[src/rtl/result_reader_pkg.sv]
// Shared definitions for the result readout path: bus widths and FSM encoding.
package result_reader_pkg;

  localparam int ADDR_W         = 8;
  localparam int DATA_W         = 32;
  localparam int BYTES_PER_WORD = 4;
  localparam int IDX_W          = $clog2(BYTES_PER_WORD);

  typedef enum logic [2:0] {
    IDLE,
    REQ,
    WAIT,
    SEND,
    DONE
  } rd_state_t;

endpackage

[src/rtl/result_reader_word_serializer.sv]
// Splits one captured SRAM word into bytes, LSB first, under valid/ready handshake.
module word_serializer
  import result_reader_pkg::*;
(
  input  logic              clk,
  input  logic              rst,
  input  logic              load,
  input  logic [DATA_W-1:0] data,
  output logic [7:0]        byte_out,
  output logic              byte_valid,
  input  logic              byte_ready,
  output logic              word_done
);

  logic [DATA_W-1:0] shift_reg;
  logic [IDX_W-1:0]  idx;
  logic              valid;
  logic              xfer;
  logic              last;

  assign xfer = valid && byte_ready;
  assign last = (idx == IDX_W'(BYTES_PER_WORD - 1));

  always_ff @(posedge clk) begin
    if (rst) begin
      shift_reg <= '0;
      idx       <= '0;
      valid     <= 1'b0;
    end else if (load) begin
      shift_reg <= data;
      idx       <= '0;
      valid     <= 1'b1;
    end else if (xfer) begin
      shift_reg <= shift_reg >> 8;
      idx       <= idx + 1'b1;
      if (last) valid <= 1'b0;
    end
  end

  // Output straight from the register so the byte holds while stalled.
  assign byte_out   = shift_reg[7:0];
  assign byte_valid = valid;
  assign word_done  = xfer && last;

endmodule

[src/rtl/result_reader.sv]
// Reads NUM_WORDS words from SRAM starting at BASE_ADDR and streams them out bytewise.
module result_reader
  import result_reader_pkg::*;
#(
  parameter logic [ADDR_W-1:0] BASE_ADDR = 8'd0,
  parameter int                NUM_WORDS = 16
) (
  input  logic              clk,
  input  logic              rst,
  input  logic              rd_start,
  output logic              cs_n,
  output logic              we_n,
  output logic [ADDR_W-1:0] address,
  input  logic              ry,
  input  logic [DATA_W-1:0] read_data,
  output logic [7:0]        byte_out,
  output logic              byte_valid,
  input  logic              byte_ready,
  output logic              rd_busy,
  output logic              rd_done
);

  localparam logic [ADDR_W-1:0] LAST_WORD = ADDR_W'(NUM_WORDS - 1);

  rd_state_t         state, next_state;
  logic [ADDR_W-1:0] word_cnt;
  logic              load;
  logic              word_done;

  always_ff @(posedge clk) begin
    if (rst) state <= IDLE;
    else     state <= next_state;
  end

  always_comb begin
    next_state = state;
    case (state)
      IDLE: if (rd_start) next_state = REQ;
      REQ:  next_state = WAIT;
      WAIT: if (ry) next_state = SEND;
      SEND: if (word_done) next_state = (word_cnt == LAST_WORD) ? DONE : REQ;
      DONE: next_state = IDLE;
      default: next_state = IDLE;
    endcase
  end

  always_comb begin
    cs_n    = 1'b1;
    rd_busy = 1'b1;
    rd_done = 1'b0;
    load    = 1'b0;
    case (state)
      IDLE: rd_busy = 1'b0;
      REQ:  cs_n    = 1'b0;
      WAIT: load    = ry;
      DONE: rd_done = 1'b1;
      default: ;
    endcase
  end

  // Address is 8 bits wide, so the increment wraps FF -> 00 naturally.
  always_ff @(posedge clk) begin
    if (rst) begin
      word_cnt <= '0;
      address  <= BASE_ADDR;
    end else if (state == IDLE && rd_start) begin
      word_cnt <= '0;
      address  <= BASE_ADDR;
    end else if (state == SEND && word_done && word_cnt != LAST_WORD) begin
      word_cnt <= word_cnt + 1'b1;
      address  <= address + 1'b1;
    end
  end

  assign we_n = 1'b1;

  word_serializer u_ser (
    .clk        (clk),
    .rst        (rst),
    .load       (load),
    .data       (read_data),
    .byte_out   (byte_out),
    .byte_valid (byte_valid),
    .byte_ready (byte_ready),
    .word_done  (word_done)
  );

endmodule

[config.mk]
export PLATFORM = asap7
export DESIGN_NAME = result_reader
export DESIGN_NICKNAME = d
export VERILOG_FILES = /design/src/rtl/result_reader_pkg.sv /design/src/rtl/result_reader_word_serializer.sv /design/src/rtl/result_reader.sv
export SDC_FILE = /design/constraint.sdc
export NUM_CORES = 1
export LEC_CHECK = 0
export BUFFER_PORTS_ARGS = -buffer_cell BUFx2_ASAP7_75t_R
export CORE_ASPECT_RATIO = 1.75
export CORE_MARGIN = 1.2
export CORE_UTILIZATION = 51
export CORNER = BC
export DETAILED_ROUTE_END_ITERATION = 8
export GPL_TIMING_DRIVEN = 0
export PLACE_DENSITY = 0.78
export REMOVE_ABC_BUFFERS = 1
export SYNTH_ARGS = -nofsm -noshare
export SYNTH_HDL_FRONTEND = slang
export SYNTH_SLANG_ARGS = --single-unit
[constraint.sdc]
# times in ps, capacitances in fF
create_clock -name clk -period 210 [get_ports clk]
set_clock_uncertainty 15 [all_clocks]
set_input_delay 10.5 -clock clk [delete_from_list [all_inputs] [get_ports clk]]
set_output_delay 10.5 -clock clk [all_outputs]
set_load 2 [all_outputs]
[asap7_excerpts/config.mk]
# Some lines of asap7/config.mk
# The design's config.mk overrides what is set with ?=.
export DONT_USE_CELLS          = *x1p*_ASAP7* *xp*_ASAP7*
export DONT_USE_CELLS          += SDF* ICG*
export PLACE_DENSITY ?= 0.60
export MIN_ROUTING_LAYER       ?= M2
export MIN_CLK_ROUTING_LAYER   ?= M4
export MAX_ROUTING_LAYER       ?= M7
[asap7_excerpts/tech.lef]
# Some lines of asap7/lef/asap7_tech_1x_201209.lef
LAYER M1
  TYPE ROUTING ;
  DIRECTION VERTICAL ;
  PITCH 0.036 ;
  WIDTH 0.018 ;
END M1
LAYER M2
  TYPE ROUTING ;
  DIRECTION HORIZONTAL ;
  WIDTH 0.018 ;
  PITCH 0.045 0.036 ;
END M2
LAYER M3
  TYPE ROUTING ;
  DIRECTION VERTICAL ;
  PITCH 0.036 ;
  WIDTH 0.018 ;
END M3
LAYER M4
  TYPE ROUTING ;
  DIRECTION HORIZONTAL ;
  PITCH 0.048 ;
  WIDTH 0.024 ;
END M4
LAYER M5
  TYPE ROUTING ;
  DIRECTION VERTICAL ;
  PITCH 0.048 ;
  WIDTH 0.024 ;
END M5
LAYER M6
  TYPE ROUTING ;
  DIRECTION HORIZONTAL ;
  PITCH 0.064 ;
  WIDTH 0.032 ;
END M6
LAYER M7
  TYPE ROUTING ;
  DIRECTION VERTICAL ;
  PITCH 0.064 ;
  WIDTH 0.032 ;
  TYPE ROUTING ;
  DIRECTION VERTICAL ;
END M7
# Some lines of asap7/lef/asap7sc7p5t_28_R_1x_220121a.lef
SITE asap7sc7p5t
  CLASS CORE ;
  SIZE 0.054 BY 0.270 ;
END asap7sc7p5t
[asap7_excerpts/setRC.tcl]
# Some lines of asap7/setRC.tcl
# Resistance in kohm and capacitance in fF, per um of wire. Final timing uses extracted values instead.
set_layer_rc -layer M2 -resistance 4.62311E-02 -capacitance 1.84542E-01
set_layer_rc -layer M3 -resistance 3.63251E-02 -capacitance 1.53955E-01
set_layer_rc -layer M4 -resistance 2.03083E-02 -capacitance 1.89434E-01
set_layer_rc -layer M5 -resistance 1.93005E-02 -capacitance 1.71593E-01
set_layer_rc -layer M6 -resistance 1.18619E-02 -capacitance 1.76146E-01
set_layer_rc -layer M7 -resistance 1.25311E-02 -capacitance 1.47030E-01
set_wire_rc -signal -resistance 3.23151E-02 -capacitance 1.73323E-01
set_wire_rc -clock -resistance 5.13971E-02 -capacitance 1.44549E-01
[asap7_excerpts/cells.lib]
/* An excerpt, not the whole library; the values are those that the flow read. It holds, for a
   selection of cell families, the type with the most instances after synthesis (run 1). Some cells
   of the worst setup path after layout (run 1) are included. Some of that path's arcs have their
   delay table, in full. Of an arc's conditions, only those that set its delay on the path are kept.
   All files have the units and conditions of the first. Everything else is left out. */
/* asap7/lib/NLDM/asap7sc7p5t_AO_RVT_FF_nldm_211120.lib.gz */
library (asap7sc7p5t_AO_RVT_FF_nldm_211120) {
  delay_model : table_lookup;
  capacitive_load_unit (1,ff);
  leakage_power_unit : "1pW";
  time_unit : "1ps";
  voltage_unit : "1V";
  input_threshold_pct_fall : 50;
  input_threshold_pct_rise : 50;
  nom_temperature : 0;
  nom_voltage : 0.77;
  output_threshold_pct_fall : 50;
  output_threshold_pct_rise : 50;
  slew_lower_threshold_pct_fall : 10;
  slew_lower_threshold_pct_rise : 10;
  slew_upper_threshold_pct_fall : 90;
  slew_upper_threshold_pct_rise : 90;
  operating_conditions (PVT_0P77V_0C) {
    process : 1;
    temperature : 0;
    voltage : 0.77;
  }
  lu_table_template (delay_template_7x7_x1) {
    variable_1 : input_net_transition;
    variable_2 : total_output_net_capacitance;
  }
  cell (AO21x1_ASAP7_75t_R) {
    area : 0.08748;
    leakage_power () {
      value : 82.0151;
    }
    pin (Y) {
      direction : output;
      function : "(A1 * A2) + (B)";
      timing () {
        related_pin : "B";
        timing_sense : positive_unate;
        timing_type : combinational;
        when : "(!A1 * A2)";
        cell_fall (delay_template_7x7_x1) {
          index_1 ("5, 10, 20, 40, 80, 160, 320");
          index_2 ("0.72, 1.44, 2.88, 5.76, 11.52, 23.04, 46.08");
          values ( \
            "14.9859, 17.1689, 20.9613, 27.8794, 41.2786, 67.9014, 121.083", \
            "16.1007, 18.2854, 22.0666, 28.9953, 42.4014, 69.0261, 122.209", \
            "18.1893, 20.3957, 24.1997, 31.1317, 44.5267, 71.1549, 124.335", \
            "21.4145, 23.7052, 27.5874, 34.5734, 48.0512, 74.688, 127.859", \
            "26.231, 28.6314, 32.6428, 39.769, 53.2913, 80.0352, 133.199", \
            "33.7709, 36.3984, 40.5847, 47.8101, 61.3779, 88.0961, 141.433", \
            "45.2899, 48.1824, 52.787, 60.49, 74.245, 101.124, 154.347" \
          );
        }
      }
    }
    pin (A1) {
      direction : input;
      capacitance : 0.620008;
    }
    pin (A2) {
      direction : input;
      capacitance : 0.634173;
    }
    pin (B) {
      direction : input;
      capacitance : 0.634463;
    }
  }
}
/* asap7/lib/NLDM/asap7sc7p5t_INVBUF_RVT_FF_nldm_220122.lib.gz */
library (asap7sc7p5t_INVBUF_RVT_FF_nldm_211120) {
  lu_table_template (delay_template_7x7_x1) {
    variable_1 : input_net_transition;
    variable_2 : total_output_net_capacitance;
  }
  cell (BUFx16f_ASAP7_75t_R) {
    area : 0.32076;
    pin (Y) {
      direction : output;
      function : "A";
      timing () {
        related_pin : "A";
        timing_sense : positive_unate;
        timing_type : combinational;
        cell_rise (delay_template_7x7_x1) {
          index_1 ("5, 10, 20, 40, 80, 160, 320");
          index_2 ("11.52, 23.04, 46.08, 92.16, 184.32, 368.64, 737.28");
          values ( \
            "14.8431, 17.6043, 22.475, 31.6194, 49.5529, 85.2844, 156.68", \
            "16.3919, 19.1444, 24.0205, 33.1706, 51.137, 86.8441, 158.235", \
            "19.241, 21.9877, 26.831, 35.9678, 53.9177, 89.6474, 161.041", \
            "23.3116, 26.1329, 31.077, 40.2238, 58.1562, 93.8836, 165.28", \
            "28.6731, 31.6045, 36.6105, 45.7797, 63.7812, 99.5095, 170.827", \
            "35.3562, 38.506, 43.7962, 52.9194, 70.8734, 106.567, 178.273", \
            "43.3387, 46.8634, 52.4107, 61.8639, 79.7734, 115.32, 186.714" \
          );
        }
      }
    }
    pin (A) {
      direction : input;
      capacitance : 2.5975;
    }
  }
  cell (INVx1_ASAP7_75t_R) {
    area : 0.04374;
    leakage_power () {
      value : 32.6162;
    }
    pin (Y) {
      direction : output;
      function : "!A";
    }
    pin (A) {
      direction : input;
      capacitance : 0.683716;
    }
  }
}
/* asap7/lib/NLDM/asap7sc7p5t_SIMPLE_RVT_FF_nldm_211120.lib.gz */
library (asap7sc7p5t_SIMPLE_RVT_FF_nldm_250407) {
  lu_table_template (delay_template_7x7) {
    variable_1 : input_net_transition;
    variable_2 : total_output_net_capacitance;
  }
  cell (AND2x2_ASAP7_75t_R) {
    area : 0.08748;
    pin (Y) {
      direction : output;
      function : "(A * B)";
      timing () {
        related_pin : "B";
        timing_sense : positive_unate;
        timing_type : combinational;
        cell_fall (delay_template_7x7) {
          index_1 ("5, 10, 20, 40, 80, 160, 320");
          index_2 ("1.44, 2.88, 5.76, 11.52, 23.04, 46.08, 92.16");
          values ( \
            "13.9294, 16.1726, 19.993, 26.9498, 40.448, 67.2566, 120.767", \
            "15.5715, 17.8149, 21.6388, 28.6146, 42.1023, 68.8939, 122.448", \
            "18.7696, 20.9977, 24.8384, 31.8057, 45.2973, 72.1149, 125.675", \
            "23.5796, 25.9486, 29.8863, 36.932, 50.426, 77.243, 130.764", \
            "30.38, 32.9329, 37.0757, 44.2087, 57.7727, 84.57, 138.107", \
            "40.1348, 43.0062, 47.404, 54.7516, 68.3536, 95.1079, 148.678", \
            "54.5025, 57.6843, 62.6229, 70.5026, 84.3015, 110.899, 164.382" \
          );
        }
      }
    }
    pin (A) {
      direction : input;
      capacitance : 0.565527;
    }
    pin (B) {
      direction : input;
      capacitance : 0.577011;
    }
  }
  cell (AND3x1_ASAP7_75t_R) {
    area : 0.08748;
    cell_leakage_power : 64.4823;
    leakage_power () {
      value : 64.4823;
    }
    pin (Y) {
      direction : output;
      function : "(A * B * C)";
    }
    pin (A) {
      direction : input;
      capacitance : 0.653322;
    }
    pin (B) {
      direction : input;
      capacitance : 0.612447;
    }
    pin (C) {
      direction : input;
      capacitance : 0.645417;
    }
  }
}
/* asap7/lib/NLDM/asap7sc7p5t_SEQ_RVT_FF_nldm_220123.lib */
library (asap7sc7p5t_SEQ_RVT_FF_nldm_220123) {
  cell (DFFHQNx1_ASAP7_75t_R) {
    area : 0.2916;
    leakage_power () {
      value : 150.698;
    }
    pin (QN) {
      direction : output;
      function : "IQN";
    }
    pin (CLK) {
      direction : input;
      capacitance : 0.52201;
    }
    pin (D) {
      direction : input;
      capacitance : 0.62135;
    }
    ff (IQN,IQNN) {
      clocked_on : "CLK";
      next_state : "!D";
    }
  }
}
# The excerpt's cells in the synthesized netlist (run 1)
[synth_cell_usage] cell_type="DFFHQNx1" n=54 total_area_um2=15.746
[synth_cell_usage] cell_type="AND3x1" n=34 total_area_um2=2.974
[synth_cell_usage] cell_type="AND2x2" n=32 total_area_um2=2.799
[synth_cell_usage] cell_type="AO21x1" n=25 total_area_um2=2.187
[synth_cell_usage] cell_type="INVx1" n=25 total_area_um2=1.094
[synth_cell_usage] cell_type="types not in the excerpt (24)" n=139 total_area_um2=15.542
[synth_cell_usage] cell_type="total" n=309 total_area_um2=40.343

# Worst setup path after layout (run 1), arc by arc
# With extracted wires. A load is pins plus wire; the timer also models wire resistance, so a delay can differ from the table's value at that load.
[layout_launch] path_kind="flip-flop to flip-flop" launch_clk_at_ps=44.1
[layout_arcs] cell_type="DFFHQNx2" arc="CLK->QN" edge_in_out="rise->fall" wire_delay_in_ps=0.0 in_slew_ps=22.2 load_cap_fF=6.83 cell_delay_ps=56.8
[layout_arcs] cell_type="INVx1" arc="A->Y" edge_in_out="fall->rise" wire_delay_in_ps=0.5 in_slew_ps=32.2 load_cap_fF=4.15 cell_delay_ps=23.0
[layout_arcs] cell_type="AND4x2" arc="C->Y" edge_in_out="rise->rise" wire_delay_in_ps=0.2 in_slew_ps=32.1 load_cap_fF=4.19 cell_delay_ps=35.1
[layout_arcs] cell_type="BUFx16f" arc="A->Y" edge_in_out="rise->rise" wire_delay_in_ps=1.0 in_slew_ps=22.1 load_cap_fF=39.69 cell_delay_ps=22.7
[layout_arcs] cell_type="AOI211x1" arc="B->Y" edge_in_out="rise->fall" wire_delay_in_ps=9.2 in_slew_ps=37.5 load_cap_fF=0.70 cell_delay_ps=13.0
[layout_arcs] cell_type="AO21x1" arc="B->Y" edge_in_out="fall->fall" wire_delay_in_ps=0.1 in_slew_ps=17.5 load_cap_fF=1.18 cell_delay_ps=19.0
[layout_arcs] cell_type="AND2x2" arc="B->Y" edge_in_out="fall->fall" wire_delay_in_ps=0.1 in_slew_ps=10.0 load_cap_fF=0.94 cell_delay_ps=14.8
[layout_capture] arrival_time_ps=239.7 required_time_ps=239.9 setup_slack_ps=0.2

==> results of run 1 <==
==> layer usage <==
| metal | GRT usage | wire length [um] | up-vias |
|---|---|---|---|
| M5 | 0.02990 | 36 | 0 |
| M6 | 0 | 0 | 0 |
| M1 | - | - | 1348 |
| M3 | 0.1895 | 483 | 209 |
| M2 | 0.1646 | 299 | 1772 |
| M4 | 0.01754 | 76 | 39 |
| M7 | 0 | 0 | - |
==> worst reg2reg max path, stage delays in order (launching register included) <==
cell and delay [ps]:
DFFHQNx2 57, INVx1 23, AND4x2 35, BUFx16f 24, AOI211x1 22, AO21x1 19
AND2x2 15
==> cells in the mapped netlist, drive strengths merged <==
| cell type | instances | area [um^2] |
|---|---|---|
| AND2 | 33 | 2.945 |
| AND3 | 35 | 3.076 |
| AND4 | 3 | 0.3062 |
| AND5 | 1 | 0.1166 |
| AO21 | 25 | 2.187 |
| AOI21 | 10 | 1.166 |
| AOI211 | 24 | 4.199 |
| BUF | 31 | 2.508 |
| DFFHQN | 54 | 15.75 |
| INV | 26 | 1.152 |
| NAND2 | 17 | 1.487 |
| NOR2 | 3 | 0.2624 |
| NOR3 | 1 | 0.1604 |
| OA211 | 1 | 0.1166 |
| OAI21 | 8 | 0.9331 |
| OR2 | 1 | 0.08748 |
| OR3 | 18 | 1.589 |
| OR4 | 6 | 0.6124 |
| OR5 | 3 | 0.3499 |
| TIEHI | 1 | 0.04374 |
| XNOR2 | 4 | 0.6561 |
| XOR2 | 4 | 0.6415 |
==> power groups by stage <==
stage	Clock [mW]	Combinational [mW]	Sequential, mW
after CTS	0.234	0.188	0.431
after floorplan	0	0.108	0.444
after global routing	0.244	0.202	0.432
final	0.231	0.194	0.431
after detailed placement	0	0.146	0.445
after global placement	0	0.147	0.445
==> per-stage QoR <==
| stage | instances | setup TNS (ps) | worst slack (ps) | total power, mW | instance area (um^2) |
|---|---|---|---|---|---|
| 6_report | 547 | 0 | 0.2020 | 0.8560 | 54.92 |
| 2_1_floorplan | 278 | -3733 | -112.8 | 0.5519 | 37.84 |
| 3_5_place_dp | 421 | -3049 | -112.6 | 0.5916 | 44.76 |
| 5_1_grt | 547 | -1.099 | -0.5613 | 0.8783 | 54.92 |
| 3_3_place_gp | 420 | -5072 | -148.7 | 0.5921 | 44.43 |
| 4_1_cts | 533 | 0 | 0.4011 | 0.8530 | 53.54 |
==> worst paths after layout <==
| kind | end | from | cells after the start | slack [ps] |
|---|---|---|---|---|
| max | u_ser.shift_reg[0] | state[1] | 6 | 0.2 |
| min | u_ser.shift_reg[28] | read_data[28] | 6 | 0.4 |
| max reg2reg | u_ser.shift_reg[0] | state[1] | 6 | 0.2 |
| min reg2reg | u_ser.shift_reg[27] | u_ser.shift_reg[27] | 2 | 30 |
==> cell type report <==
type | count | area share
clock buffer | 6 | 0.01354
clock inverter | 2 | 0.003451
inverter | 26 | 0.02124
multi-input combinational | 199 | 0.3868
sequential | 54 | 0.2875
tap | 86 | 0.04566
tie | 1 | 0.0007964
timing repair buffer | 173 | 0.2410
==> cell families after synthesis <==
group                     share of synthesized area
AOI/OAI and AO/OA                            0.2132
and+or+nand+nor                              0.2725
buffers and inverters                       0.09071
other                                      0.001084
xor gates and xnor gates                    0.03216
DFF                                          0.3903
==> layout by cell type, fill, tap and decap left out, drive strengths merged, types with 4 or more instances in the layout <==
| master | netlist | final |
|---|---|---|
| AND2 | 33 | 33 |
| AND3 | 35 | 35 |
| AND4 | 3 | 4 |
| AO21 | 25 | 25 |
| AOI21 | 10 | 10 |
| AOI211 | 24 | 24 |
| BUF | 31 | 179 |
| DFFHQN | 54 | 54 |
| INV | 26 | 28 |
| NAND2 | 17 | 18 |
| OAI21 | 8 | 8 |
| OR3 | 18 | 18 |
| OR4 | 6 | 6 |
| XNOR2 | 4 | 4 |
| XOR2 | 4 | 4 |
==> timing repair <==
item	4_1_cts	5_1_grt
setup endpoints to repair	36	21
pin swaps	2	4
resized for setup	8	0
setup buffers	1	13
hold endpoints to repair	50	1
gates cloned	2	0
hold buffers	101	1
==> metrics.md, run 1 <==
| Metric | Value |
|---|---|
| Status | finished, final reports clean |
| Period utilization | 0.9990 |
| Sw Ratio | 0.2760 |
| Hold WC Path Type | input pin to flop |
| Combinational fraction of design power | 0.227 |
| Reg power frac | 0.503 |
| Cell Rows | 43 |
| Reg area | 15.79 um^2 |
| Worst Max-Slew Pin Slew | ~140 ps |
| TritonCTS clock tree | built |
| Multi-input gate area | 21.24 um^2 |
| Via count | 3368 |
| H-tree levels | 2 |
| # DRC | 0 |
| DRT Pass-1 Iters | 4 |
| CTS root buffer | BUFx4 |
| Share of layout cells above drive strength 1 | 0.5098 |
| Final GP Congestion | 0.5124 |
| GRT Util Overall | 0.08340 |
| Crit path capture type | flop |
| Number of global-route vias before repair | 3220 |
| Routed WL | 896 um |
| Max frequency | between 4 and 5 GHz |
| Synthesized area | 40.34 um^2 |
| Crit path cell chain | INVx1 -> AND4x2 -> BUFx16f -> AOI211x1 -> AO21x1 -> AND2x2 |
| Starting Density | 0.5232 |
| Final hold vios | 0 |
| Internal cell power | a little over 600 uW |
| Die height | 14.17 um |
| Antenna-violating nets left | 0 |
| Endpoints failing setup | 0 |
| I/O Pins | 58 |
| Die footprint | 129.2 um^2 |
| Core Region | 77.11 um^2 |
| Clk pwr share | 0.270 |
| Post-synthesis register bit count | 54 |
| Worst Path Arrival | approximately 240 ps |
| Net switching power | approximately 240 uW |
| Yosys warns | 1 |
| Filler Cells Inserted | ~360 |
| Cells after synthesis | 309 |
| Crit Path Max Fanout | 42 |
| PwrDens | 15580 nW/um^2 |
| Slew HR | 0.5737 |
| Post-synthesis sequential area ratio | 0.3903 |
| Clock Path Buffers | 2 |
| Min Tclk post-route | approximately 210 ps |
| Worst path top cell family by delay | flip-flops |
| Antenna fix cells | 0 |
| Fin util | 0.7122 |
| Worst IR Drop VDD | approximately 5500 uV |
| Worst-path clk slew | 23 ps |
| Required time worst endpoint | 240 ps |
| Max-cap violations | 0 |
| Sink Count | 54 |
| Largest net degree at the start of global routing | 43 |
| Type of the worst setup path | flop to flop |
| Slowest CP cell | DFFHQNx2 |
| Buf/Inv on CP | 2 |
| Crit start category | flop |
| Skew-Pair Late Insertion Delay | between 40 and 50 ps |
| Max FFs per register | 32 |
| TritonCTS Buffers | 5 |
| Pleak | 35.06 nW |
| Syn_area_per_cell | around 0.13 um^2 |
| Nets | 497 |
| Die Wd | slightly above 9 um |
| Area grow syn2layout | 36.14% |
| Synth cell types | 29 |
| Final Hold Slack | roughly 0.36 ps |
| Buffers added on ports | 56 |
| Routed vias/inst | 6.157 |
| Total gr overflow | 0 |
| First-pass GRT wire length | 1437 um |
| Worst path max stage delay | between 50 and 60 ps |
| WL/cell | 1.638 um |
| Dpl hpwl | 482.9 um |
| Final slew viol count | 0 |
| Starting DRC count in detailed routing | 31 |
Power figures use the tool's default switching activity.
==> run 2: changes to the inputs <==
--- a/config.mk
+++ b/config.mk
@@ -5,10 +5,11 @@
 export SDC_FILE = /design/constraint.sdc
 export NUM_CORES = 1
 export LEC_CHECK = 0
+export ABC_AREA = 1
 export BUFFER_PORTS_ARGS = -buffer_cell BUFx2_ASAP7_75t_R
 export CORE_ASPECT_RATIO = 1.75
 export CORE_MARGIN = 1.2
-export CORE_UTILIZATION = 51
+export CORE_UTILIZATION = 52
 export CORNER = BC
 export DETAILED_ROUTE_END_ITERATION = 8
 export GPL_TIMING_DRIVEN = 0
==> run 2 against run 1 <==
Net effect: the run now ends with negative hold slack unresolved; sequential cell count unchanged; worst hold slack lost 1.2 ps; synthesized area rose by 17%; global-route usage up 0.33 points; final cell count grew 20%; non-clock buffer count increased by 13; design area increased by 14%; total power up 14%; sequential power grew 6.3%; combinational power up 64%; worst setup slack improved by 0.79 ps; critical endpoint is now u_ser.shift_reg[24]; largest power group unchanged; highest routed layer unchanged.
==> metrics.md, run 2 <==
| Metric | Value |
|---|---|
| Number of global-route vias before repair | 3801 (+18%) |
| Status | finished with violations |
| Cells after synthesis | 397 (+28%) |
| Hold WC Path Type | input pin to flop |
| Worst-path clk slew | 23 ps (about the same) |
| Dpl hpwl | 581.5 um (+20%) |
| Placed cell area | 51.67 um^2 (+15%) |
| Cell Rows | 46 (+7.0%) |
| First-pass GRT wire length | 1643 um (+14%) |
| H-tree levels | 2 (unchanged) |
| Final Hold Slack | -0.8675 ps (-1.224 ps) |
| # DRC | 0 (unchanged) |
| Crit start category | flop |
| Starting DRC count in detailed routing | 29 (-6.5%) |
| RSZ-0062 raised after global routing | yes |
| Skew-Pair Late Insertion Delay | 44 ps (about the same) |
| Fin area | 62.77 um^2 (+14%) |
| DRT Pass-1 Iters | 4 (unchanged) |
| Simple-gate portion of the synthesized area | 0.2098 (-0.06269) |
| Ys flop type | DFFHQNx1 |
| Die footprint | 144.2 um^2 (+12%) |
| CTS root buffer | BUFx4 |
| Largest net degree at the start of global routing | 29 (-33%) |
| Required time worst endpoint | 227 ps (-13 ps) |
| Syn_area_per_cell | 0.1190 um^2 (-8.8%) |
| Routed WL | 1013 um (+13%) |
| Post-synthesis sequential area ratio | 0.3332 (-0.05708) |
| Buf/Inv on CP | 2 (unchanged) |
| Antenna fix cells | 0 (unchanged) |
| WL/cell | 1.544 um (-5.7%) |
| Min Tclk post-route | 209.0 ps (-0.7925 ps) |
| GRT Util Overall | 0.08667 (+0.003268) |
| Worst path top cell family by delay | simple AND/OR/NAND/NOR gates |
| Worst IR Drop VDD | 4578 uV (-17%) |
| Type of the worst setup path | flop to flop |
| Fraction of registers with async set/reset | 0 (unchanged) |
| Buffers added on ports | 56 (unchanged) |
| Commonest non-fill, non-tap cell in the layout | BUFx2 |
| Pleak | 38.00 nW (+8.4%) |
| Area grow syn2layout | 32.83% |
| M2 layer wirelength in the final routing | 332 um (+11%) |
| Synth cell types | 24 (-17%) |
| Worst r2r src | state[1] |
| Max-cap violations | 0 (unchanged) |
| Period utilization | 0.9953 (-0.003774) |
| Violated checks | negative hold slack |
| Filler Cells Inserted | 440 (+22%) |
| Starting Density | 0.5338 (+0.01060) |
| Synth area leader | DFFHQNx1 |
| Synth top area share | 0.3332 (-0.05708) |
| Most frequent cells in the layout | BUFx2 (177), INVx1 (67), NAND2x1 (54) |
| WL M3 | 572 um (+18%) |
| Critical R2R Capture | u_ser.shift_reg[24] |
| Largest family of logic cells by synthesized area | compound AO/OA/AOI/OAI gates |
| Slew HR | 0.5396 (-0.03405) |
| TritonCTS Buffers | 5 (unchanged) |
| M4 wire length | 78 um (+2.6%) |
| Crit path cell chain | INVx1 -> AND3x4 -> NAND2x2 -> INVx4 -> NAND2x1 -> AOI21x1 |
| Most common library cells after synthesis | INVx1 (67), DFFHQNx1 (54), AOI21x1 (53), NAND2x1 (53), OAI21x1 (52) |
| Complex-gate fraction of the synthesized area | 0.3011 (+0.08791) |
| Hold path start | read_data[10] |
| Final non-filler cell total | 656 (+20%) |
| Yosys warns | 1 (unchanged) |
| Endpoints failing setup | 0 (unchanged) |
| Hold depth | 6 (unchanged) |
| Flop2flop setup slack | 1 ps (about the same) |
| Die Wd | 9.606 um (+5.3%) |
| Sink Count | 54 (unchanged) |
| Synthesized area | 47.25 um^2 (+17%) |
| Routed vias/inst | 5.726 (-7.0%) |
| Clock Path Buffers | 2 (unchanged) |
| Hold Path Sink | u_ser.shift_reg[10] |
| Share of layout cells above drive strength 1 | 0.3954 (-0.1144) |
| Max FFs per register | 32 (unchanged) |
| XOR/XNOR Fraction of Synth Area | 0.04073 (+0.008563) |
| R2r worst-path depth | 6 (unchanged) |
| Max frequency | 4.785 GHz (+0.38%) |
| Crit path capture type | flop |
| Final slew viol count | 0 (unchanged) |
| Final hold vios | 3 (+3) |
| Nets | 600 (+21%) |
| Inst Count DP | 515 (+22%) |
| Worst Path Arrival | 226 ps (-13 ps) |
| Cell with the most instances after synthesis | INVx1 |
| Worst Max-Slew Pin Slew | 147.3 ps (+10.90 ps) |
| Adder-cell share of the synthesized area | 0 (unchanged) |
| Final GP Congestion | 0.5332 (+4.1%) |
| TritonCTS clock tree | built |
| I/O Pins | 58 (unchanged) |
| PwrDens | 15580 nW/um^2 (about the same) |
| Core Region | 88.53 um^2 (+15%) |
| Antenna-violating nets left | 0 (unchanged) |
| Slowest CP cell | DFFHQNx2 |
| Worst path max stage delay | 52 ps (-5 ps) |
| Synth area leaders | DFFHQNx1 (33%), AOI21x1 (13%), OAI21x1 (13%) |
| Via count | 3756 (+12%) |
| Post-synthesis register bit count | 54 (unchanged) |
| Crit Path Max Fanout | 25 (-40%) |
| Die height | 15.01 um (+6.0%) |
| Total gr overflow | 0 (unchanged) |
## run 2: worst max path at each step
stage / from / end / slack [ps] / cells after the start
floorplan: u_ser.byte_valid / word_cnt[5] / -95 / 6
global placement: u_ser.byte_valid / word_cnt[5] / -133 / 6
detailed placement: u_ser.byte_valid / word_cnt[6] / -134 / 6
CTS: state[1] / u_ser.shift_reg[11] / 3 / 7
global route: state[1] / u_ser.shift_reg[24] / -3 / 6
finish: state[1] / u_ser.shift_reg[24] / 1 / 6
## run 2: kinds of logic after synthesis
group,count (synthesis)
compound gates,127
buf+inv,99
other cells,1
simple gates,104
xor+xnor,12
flops,54
## run 2: final cells by class
cell class / instances / area [um^2] / share of cell area
clock buffers: 7 / 0.6561 / 0.01045
clock inverters: 1 / 0.07290 / 0.001161
inverters: 69 / 3.076 / 0.04901
multi-input cells: 246 / 26.59 / 0.4237
flip-flops and latches: 54 / 15.78 / 0.2513
well taps: 92 / 2.683 / 0.04274
tie cells: 1 / 0.04374 / 0.0006969
repair buffers: 186 / 13.87 / 0.2209
## run 2: worst register-to-register path, stage delays in order, from the launching register on
cell and delay, ps:
DFFHQNx2 52, INVx1 16, AND3x4 32, NAND2x2 18, INVx4 27, NAND2x1 28, AOI21x1 10
## run 2: per-stage QoR
stage / hold slack (ps) / TNS, ps / setup slack (ps) / total power [mW] / util
floorplan: -9.766 / -3424 / -95.32 / 0.6659 / -
global placement: 9.610 / -5142 / -133.3 / 0.7212 / 0.5837
detailed placement: 10.08 / -5221 / -134.1 / 0.7245 / 0.5837
CTS: -5.407 / 0 / 2.763 / 0.9677 / 0.6989
global route: -0.4207 / -19.13 / -2.627 / 1.003 / 0.7090
finish: -0.8675 / 0 / 0.9945 / 0.9777 / 0.7090
## run 2: repair_timing
item	in CTS	in global routing
hold buffers	108	11
cloned	3	0
gates resized for setup	7	4
endpoints found under the hold margin	35	11
setup buffers	11	0
pin swaps	5	0
setup endpoints to repair	54	26
## run 2: report_power, final
group | internal [mW] | total, mW | leakage (nW) | switching [mW]
Sequential | 0.437 | 0.458 | 8.96 | 0.0208
Combinational | 0.134 | 0.319 | 28.5 | 0.185
Clock | 0.0725 | 0.201 | 0.516 | 0.128
## run 2: layer usage
layer / global-route usage / share of wire / up-vias
M7: 0 / 0 / -
M6: 0 / 0 / 0
M5: 0.02272 / 0.029 / 0
M4: 0.02315 / 0.077 / 30
M3: 0.2073 / 0.56 / 156
M2: 0.1595 / 0.33 / 2002
M1: - / - / 1568
